==> src/rtl/sync_fifo_ram_if.sv <==
// Producer/consumer side of the single-clock FIFO: write/read requests, clear,
// show-ahead head word, occupancy count and flow-control flags.
interface sync_fifo_ram_if #(
   parameter int AW = 5,
   parameter int DW = 65
);
   logic          clear;
   logic          wr_en;
   logic [DW-1:0] din;
   logic          rd_en;
   logic [DW-1:0] dout;
   logic          empty;
   logic          full;
   logic          almost_empty;
   logic          almost_full;
   logic [AW:0]   count;

   modport master (
      output clear, wr_en, din, rd_en,
      input  dout, empty, full, almost_empty, almost_full, count
   );

   modport slave (
      input  clear, wr_en, din, rd_en,
      output dout, empty, full, almost_empty, almost_full, count
   );
endinterface

==> src/rtl/sync_fifo_ram.sv <==
// Single-clock show-ahead FIFO: AW+1-bit pointers, DEPTH x DW dual-port RAM,
// exact full/empty and one-from-boundary almost flags decoded from the pointers.
module sync_fifo_ram #(
   parameter int AW = 5,
   parameter int DW = 65
) (
   input  logic            clk,
   input  logic            rst_n,
   sync_fifo_ram_if.slave  bus
);
   localparam int          DEPTH     = 1 << AW;
   localparam logic [AW:0] ONE       = (AW+1)'(1);
   localparam logic [AW:0] DEPTH_CNT = (AW+1)'(DEPTH);
   localparam logic [AW:0] DEPTH_M1  = (AW+1)'(DEPTH - 1);

   logic [AW:0]   r_wptr;
   logic [AW:0]   r_rptr;
   logic [DW-1:0] r_mem [DEPTH];
   logic [DW-1:0] r_dout;

   logic [AW:0]   w_count;
   logic [AW:0]   w_wptr_nxt;
   logic [AW:0]   w_rptr_nxt;
   logic [AW-1:0] w_wr_addr;
   logic [AW-1:0] w_rd_addr_nxt;
   logic          w_empty;
   logic          w_full;
   logic          w_wallow;
   logic          w_rallow;
   logic          w_wr_commit;
   logic          w_bypass;

   // Occupancy is the pointer difference; the extra MSB separates full from empty.
   assign w_count  = r_wptr - r_rptr;
   assign w_empty  = (w_count == '0);
   assign w_full   = (w_count == DEPTH_CNT);

   assign w_wallow    = bus.wr_en & ~w_full;
   assign w_rallow    = bus.rd_en & ~w_empty;
   assign w_wr_commit = w_wallow & ~bus.clear;

   // NOTE: every always_comb output gets a default first so no path infers a latch.
   always_comb begin
      w_wptr_nxt = r_wptr;
      w_rptr_nxt = r_rptr;
      if (bus.clear) begin
         w_wptr_nxt = '0;
         w_rptr_nxt = '0;
      end else begin
         if (w_wallow) w_wptr_nxt = r_wptr + ONE;
         if (w_rallow) w_rptr_nxt = r_rptr + ONE;
      end
   end

   // NOTE: state registers use non-blocking assignments so all flops sample pre-edge values.
   always_ff @(posedge clk or negedge rst_n) begin
      if (!rst_n) begin
         r_wptr <= '0;
         r_rptr <= '0;
      end else begin
         r_wptr <= w_wptr_nxt;
         r_rptr <= w_rptr_nxt;
      end
   end

   assign w_wr_addr     = r_wptr[AW-1:0];
   assign w_rd_addr_nxt = w_rptr_nxt[AW-1:0];

   // The only way the next head can equal the slot being written is when that
   // write becomes the sole stored word, so forward din instead of stale RAM.
   assign w_bypass = w_wr_commit & (w_wr_addr == w_rd_addr_nxt);

   // NOTE: the RAM array and its read register have no reset so they map onto block RAM.
   always_ff @(posedge clk) begin
      if (w_wr_commit) r_mem[w_wr_addr] <= bus.din;
      if (w_bypass) r_dout <= bus.din;
      else          r_dout <= r_mem[w_rd_addr_nxt];
   end

   assign bus.dout         = r_dout;
   assign bus.empty        = w_empty;
   assign bus.full         = w_full;
   assign bus.almost_empty = (w_count == ONE);
   assign bus.almost_full  = (w_count == DEPTH_M1);
   assign bus.count        = w_count;

   a_count_bound : assert property (@(posedge clk) disable iff (!rst_n) w_count <= DEPTH_CNT);
   a_flags_excl  : assert property (@(posedge clk) disable iff (!rst_n) !(w_empty && w_full));
endmodule

==> src/flat_wrapper.sv <==
// flat-port wrapper written by rule: the top's interface ports become plain ports
module sync_fifo_ram_flat 
#(
   parameter int AW = 5,
   parameter int DW = 65
)
  (clk, rst_n, bus_clear, bus_wr_en, bus_din, bus_rd_en, bus_dout, bus_empty, bus_full, bus_almost_empty, bus_almost_full, bus_count);
  sync_fifo_ram_if #(.AW(AW), .DW(DW)) bus_i ();
  input  logic clk;
  input  logic rst_n;
  input wire logic [$bits(bus_i.clear)-1:0] bus_clear;
  input wire logic [$bits(bus_i.wr_en)-1:0] bus_wr_en;
  input wire logic [$bits(bus_i.din)-1:0] bus_din;
  input wire logic [$bits(bus_i.rd_en)-1:0] bus_rd_en;
  output wire logic [$bits(bus_i.dout)-1:0] bus_dout;
  output wire logic [$bits(bus_i.empty)-1:0] bus_empty;
  output wire logic [$bits(bus_i.full)-1:0] bus_full;
  output wire logic [$bits(bus_i.almost_empty)-1:0] bus_almost_empty;
  output wire logic [$bits(bus_i.almost_full)-1:0] bus_almost_full;
  output wire logic [$bits(bus_i.count)-1:0] bus_count;
  assign bus_i.clear = bus_clear;
  assign bus_i.wr_en = bus_wr_en;
  assign bus_i.din = bus_din;
  assign bus_i.rd_en = bus_rd_en;
  assign bus_dout = bus_i.dout;
  assign bus_empty = bus_i.empty;
  assign bus_full = bus_i.full;
  assign bus_almost_empty = bus_i.almost_empty;
  assign bus_almost_full = bus_i.almost_full;
  assign bus_count = bus_i.count;
  sync_fifo_ram #(.AW(AW), .DW(DW)) u_core (.clk(clk), .rst_n(rst_n), .bus(bus_i));
endmodule
==> config.mk <==
export PLATFORM = ihp-sg13g2
export DESIGN_NAME = sync_fifo_ram_flat
export DESIGN_NICKNAME = d
export VERILOG_FILES = /design/src/rtl/sync_fifo_ram_if.sv /design/src/rtl/sync_fifo_ram.sv /design/src/flat_wrapper.sv
export SDC_FILE = /design/constraint.sdc
export NUM_CORES = 2
export LEC_CHECK = 0
export BUFFER_PORTS_ARGS = -buffer_cell sg13g2_buf_2
export CORE_MARGIN = 22
export CORE_UTILIZATION = 35
export CTS_BUF_LIST = sg13g2_buf_4
export CTS_CLUSTER_DIAMETER = 30
export DETAILED_ROUTE_END_ITERATION = 12
export PLACE_DENSITY = 0.59
export REMOVE_ABC_BUFFERS = 1
export SYNTH_ARGS = -nofsm -noshare
export SYNTH_HDL_FRONTEND = slang
export SYNTH_SLANG_ARGS = --single-unit
==> constraint.sdc <==
create_clock -name clk -period 4.1 [get_ports clk]
set_input_delay 0.41 -clock clk [delete_from_list [all_inputs] [get_ports clk]]
set_output_delay 0.41 -clock clk [all_outputs]
set_load 0.03 [all_outputs]
## Word level (Yosys, flattened, before mapping)

Memories as Yosys holds them, arrays and structs flattened. A register that Yosys moved wholly into a read port is not among the register bits.
Cells that the tools add are included.

- Bits in registers: 12
- RAM bits: 2080
- Input port bits: 70
- Memories: 1

Memories:

| memory | words | bits a word | rd ports | clocked after memory_dff | wr ports | RTL line | source |
|---|---|---|---|---|---|---|---|
| u_core.r_mem | 32 | 65 | 1 | 1 | 1 | sync_fifo_ram.sv:18 | `logic [DW-1:0] r_mem [DEPTH];` |

- $add $sub $neg: 3
- Eq/ne operators: 3
- Multiplexer cells: 6
- Bitwise operators: 6
- Reduce and logical (&&, ||, !) cells: 3

Operators with widths:

| operator | count |
|---|---|
| $mux 6 | 4 |
| $add 6x1->6 const B | 2 |
| $eq 6x1->1 const B | 1 |
| $eq 6x5->1 const B | 1 |
| $eq 6x6->1 const B | 1 |
| $logic_not 6->1 | 1 |
| $sub 6x6->6 | 1 |
| $reduce_bool 2->1 | 2 |
| $and 1x1->1 | 3 |
| $not 1->1 | 3 |
| $mux 1 | 2 |

## Longest topological paths before layout

- Depth in word-level cells: 7
- Gate-level depth with buffers: 16
- Depth with buffers taken out: 8

## Least setup slack after synthesis

Ideal clock, no wire load.

- Kind: reg-to-output
- From: register u_core.r_wptr[0]
- To: output bus_almost_empty
- Arrival time: 1.623 ns
- Setup slack: 2.067 ns
- Cell stages (with the launch flop): 11
- Path through: dfrbpq_1 -> buf_8 -> nand2b_2 -> buf_4 -> a221oi_1 -> nor4_1 -> nor3_2 -> xor2_1 -> inv_4 -> buf_8 -> nor4_1

- Word-level cells in the longest chain between the ends: 2

Ends and longest elaborated chain:

| item | RTL line | source |
|---|---|---|
| start, declared | sync_fifo_ram.sv:16 | `logic [AW:0] r_wptr;` |
| start signal, assigned | sync_fifo_ram.sv:61 | `r_wptr <= w_wptr_nxt;` |
| $sub 6x6->6 | sync_fifo_ram.sv:34 | `assign w_count = r_wptr - r_rptr;` |
| net bus_count[5] | flat_wrapper.sv:20 | `output wire logic [$bits(bus_i.count)-1:0] bus_count;` |
| $eq 6x1->1 | sync_fifo_ram.sv:83 | `assign bus.almost_empty = (w_count == ONE);` |
| end, declared | flat_wrapper.sv:18 | `output wire logic [$bits(bus_i.almost_empty)-1:0] bus_almost_empty;` |

The timed path passes the listed nets, and every way through them passes these cells.

==> summary.txt <==
Outcome
  – Run status: finished with violations
  – Failing checks: max-fanout violations

Place
  – Placed Cells incl. Taps: 8240
  – GP Congestion: 0.466
  – IO buf count: ~140
  – DP HPWL: roughly 270000 um

Pwr
  – Power consumption: 0.0518 W
  – LEAKAGE: roughly 20000 nW
  – Sequential Power Share: just under 60%
  – Switching share of power: about a fifth
  – Power per cell area: 249 nW/um^2
  – P_int: roughly 0.041 W
  – Comb power frac: about 15%
  – Peak supply drop: between 6000 and 7000 uV
  – Clk pwr share: a little over a quarter
  – Switching pwr: around 0.011 W

Timing
  – RSZ-0062 raised after global routing: no
  – Period Utilization, post-route: about nine tenths
  – Setup Skew: approximately 0.045 ns
  – Post-route setup TNS: 0 ns
  – Final min period: roughly 3.7 ns
  – Slew HR: 57.9%
  – Max-fanout violation count: 8
  – Final-report setup violation count: 0
  – Fmax: roughly 0.27 GHz
  – Max-slew violation count: 0
  – Hold Vio Cnt, Final: 0
  – Worst-Margin Slew: 1.06 ns

Clocking
  – Post-CTS Setup Inserts: 0
  – Worst-Skew Late Latency: roughly 0.76 ns
  – Resized cells post-CTS: 0
  – Root Driver: buf_4
  – CTS buffer count: about 750
  – CTS clock-pin slew for the worst setup and hold paths: 0.04 ns
  – Maximum clock path buffer count: 4
  – # hold bufs at CTS: 70
  – CTS tree: built
  – CTS sink cnt: approximately 2100
  – H-tree depth: 7

GRT
  – Largest net degree at the start of global routing: 17
  – Initial antenna violation count: 10
  – First-pass GRT wire length: 533000 um
  – GRT overflow: 0
  – Vias in the first global route: ~63000
  – Total Routing Usage GR: between 8 and 9%

Drt
  – Via-per-instance ratio: a little under 6
  – Drc violations: 0
  – Initial DRT Pass Iterations: 5
  – ANT nets after route: 0
  – DR iter-0 viols: between 1500 and 2000
  – Vias: approximately 55000
  – WL per Instance: 39.0 um
  – Drt total wl: between 300000 and 400000 um

Yosys
  – Yosys cell types: 34
  – Seq/Total Area, Yosys: 57.0%
  – Synth Cell Area: about 180000 sq um
  – Syn. warnings: 1
  – Synth Flop Type: dfrbpq_1
  – Synthesized flop and latch total: 2097
  – Mapped Cells: 5803
  – Avg Synthesized Cell Area: a little over 30 sq um

Floorplan
  – Die X: 761 um
  – Core box area: 512000 sq um
  – Initial Util: a little over a third
  – Row count: 189
  – Die area: just under 600000 sq um
  – Num ports: between 100 and 150
  – Tap cell count: 0
  – Die Ht: roughly 760 um

Flow run
  – Max Cap Violations: 0

Worst setup path
  – Worst endpoint data arrival time: about 3.3 ns
  – Crit path kind: register to primary output
  – Crit-path max FO: 8
  – CP required: around 3.7 ns
  – Critical Path End Type: primary output
  – Critical Path Source Type: register

Final layout
  – Share of layout cells above drive strength 1: between 10 and 15%
  – Most common cell after layout, fill and taps aside: mux2_1
  – Inserted Diodes: 0
  – Syn-to-layout area delta: 15.4%
  – Post-Layout Cell Count: ~9500
  – Post-layout nets: 9133
  – Most frequent cells in the layout: 2156 x mux2_1, 2097 x dfrbpq_1, 2085 x tiehi

Worst hold path
  – Hold Path Class: input pin to register
-- power by group through the flow --
stage                     logic [W]  clock network, W  registers [W]
after global routing        0.00851            0.0149         0.0302
final                       0.00789            0.0138         0.0301
after CTS                   0.00807            0.0138         0.0301
after floorplan             0.00893                 0         0.0306
after detailed placement    0.00796                 0         0.0305
after global placement      0.00796                 0         0.0304
-- final cells by class --
| cell class | instances | area (sq um) |
|---|---|---|
| tie | 2085 | 15100 |
| clock inverter | 415 | 3000 |
| clock buffer | 777 | 11300 |
| sequential | 2097 | 103000 |
| multi-input combinational | 2977 | 65700 |
| fill | 29750 | 304000 |
| inverter | 9 | 54.4 |
| timing repair buffer | 1142 | 9970 |
-- state kept, by name, summed over array words and instances (netlist names), named ones only --
signal	count
u_core.r_mem	2080
u_core.r_wptr	6
u_core.r_rptr	6
-- critical path, cell delays in order, from the launching register on --
cell and delay, ns:
dfrbpq_1 0.55, buf_2 0.28, buf_2 0.23, buf_2 0.25, buf_1 0.37, mux4_1 0.33, mux4_1 0.20, mux2_1 0.14
buf_2 0.13
-- kinds of logic after synthesis --
| group | share of synthesized area [%] |
|---|---|
| flops | 57.0 |
| simple gates | 0.532 |
| mux | 35.5 |
| other cells | 0.00403 |
| buf+inv | 6.51 |
| compound gates | 0.392 |
| xor+xnor | 0.0725 |
-- layer usage --
layer   wire (um)  vias to the layer above  part of all wire [%]  global-route usage, %
Metal1          -                    28948                     -                      -
Metal2     189000                    25694                    51                   18.0
Metal3     179000                      317                    48                   14.3
Metal4       2150                       16                  0.58                 0.0183
Metal5        155                        -                 0.042                      0
-- worst paths after layout --
| check | startpoint | end | slack (ns) | cells past startpoint |
|---|---|---|---|---|
| max in group asynchronous | rst_n | u_core.r_rptr[5] | 3.50 | 3 |
| setup / recovery | register | bus_dout[58] | 0.43 | 8 |
| hold / removal | bus_din[25] | u_core.r_mem[6][25] | 0.24 | 3 |
| hold reg to reg | u_core.r_mem[22][19] | u_core.r_mem[22][19] | 0.32 | 1 |
| setup reg to reg | u_core.r_wptr[0] | u_core.r_mem[31][48] | 1.12 | 12 |
| min in group asynchronous | rst_n | u_core.r_wptr[4] | 0.28 | 2 |
-- metrics by stage --
step	hold WS [ns]	area, sq um	util (%)	setup WS [ns]
CTS	0.145	208000	40.6	0.240
detailed placement	0.309	192000	37.6	1.08
finish	0.240	208000	40.6	0.430
global route	0.0950	208000	40.6	0.0576
global placement	0.308	192000	37.6	1.00
floorplan	0.299	184000	-	-11.44
-- cells in the mapped netlist (all sizes together) (3+ instances only) --
cell type     n  area [sq um]
nand4         6          65.3
xor2          4          58.1
inv           9          54.4
nand3        24           218
nor2         22           160
xnor2         5          72.6
dfrbpq     2097        103000
a21oi        38           492
o21ai         8          72.6
nand2        12          87.1
nor4          3          32.7
nor2b        12           109
a21o         10           127
buf         719         11700
nand2b        6          59.9
mux2       2156         39100
nor3          5          52.6
mux4        650         24800
and2          4          36.3
and3          7          88.9
(Power assumes the default switching activity.)
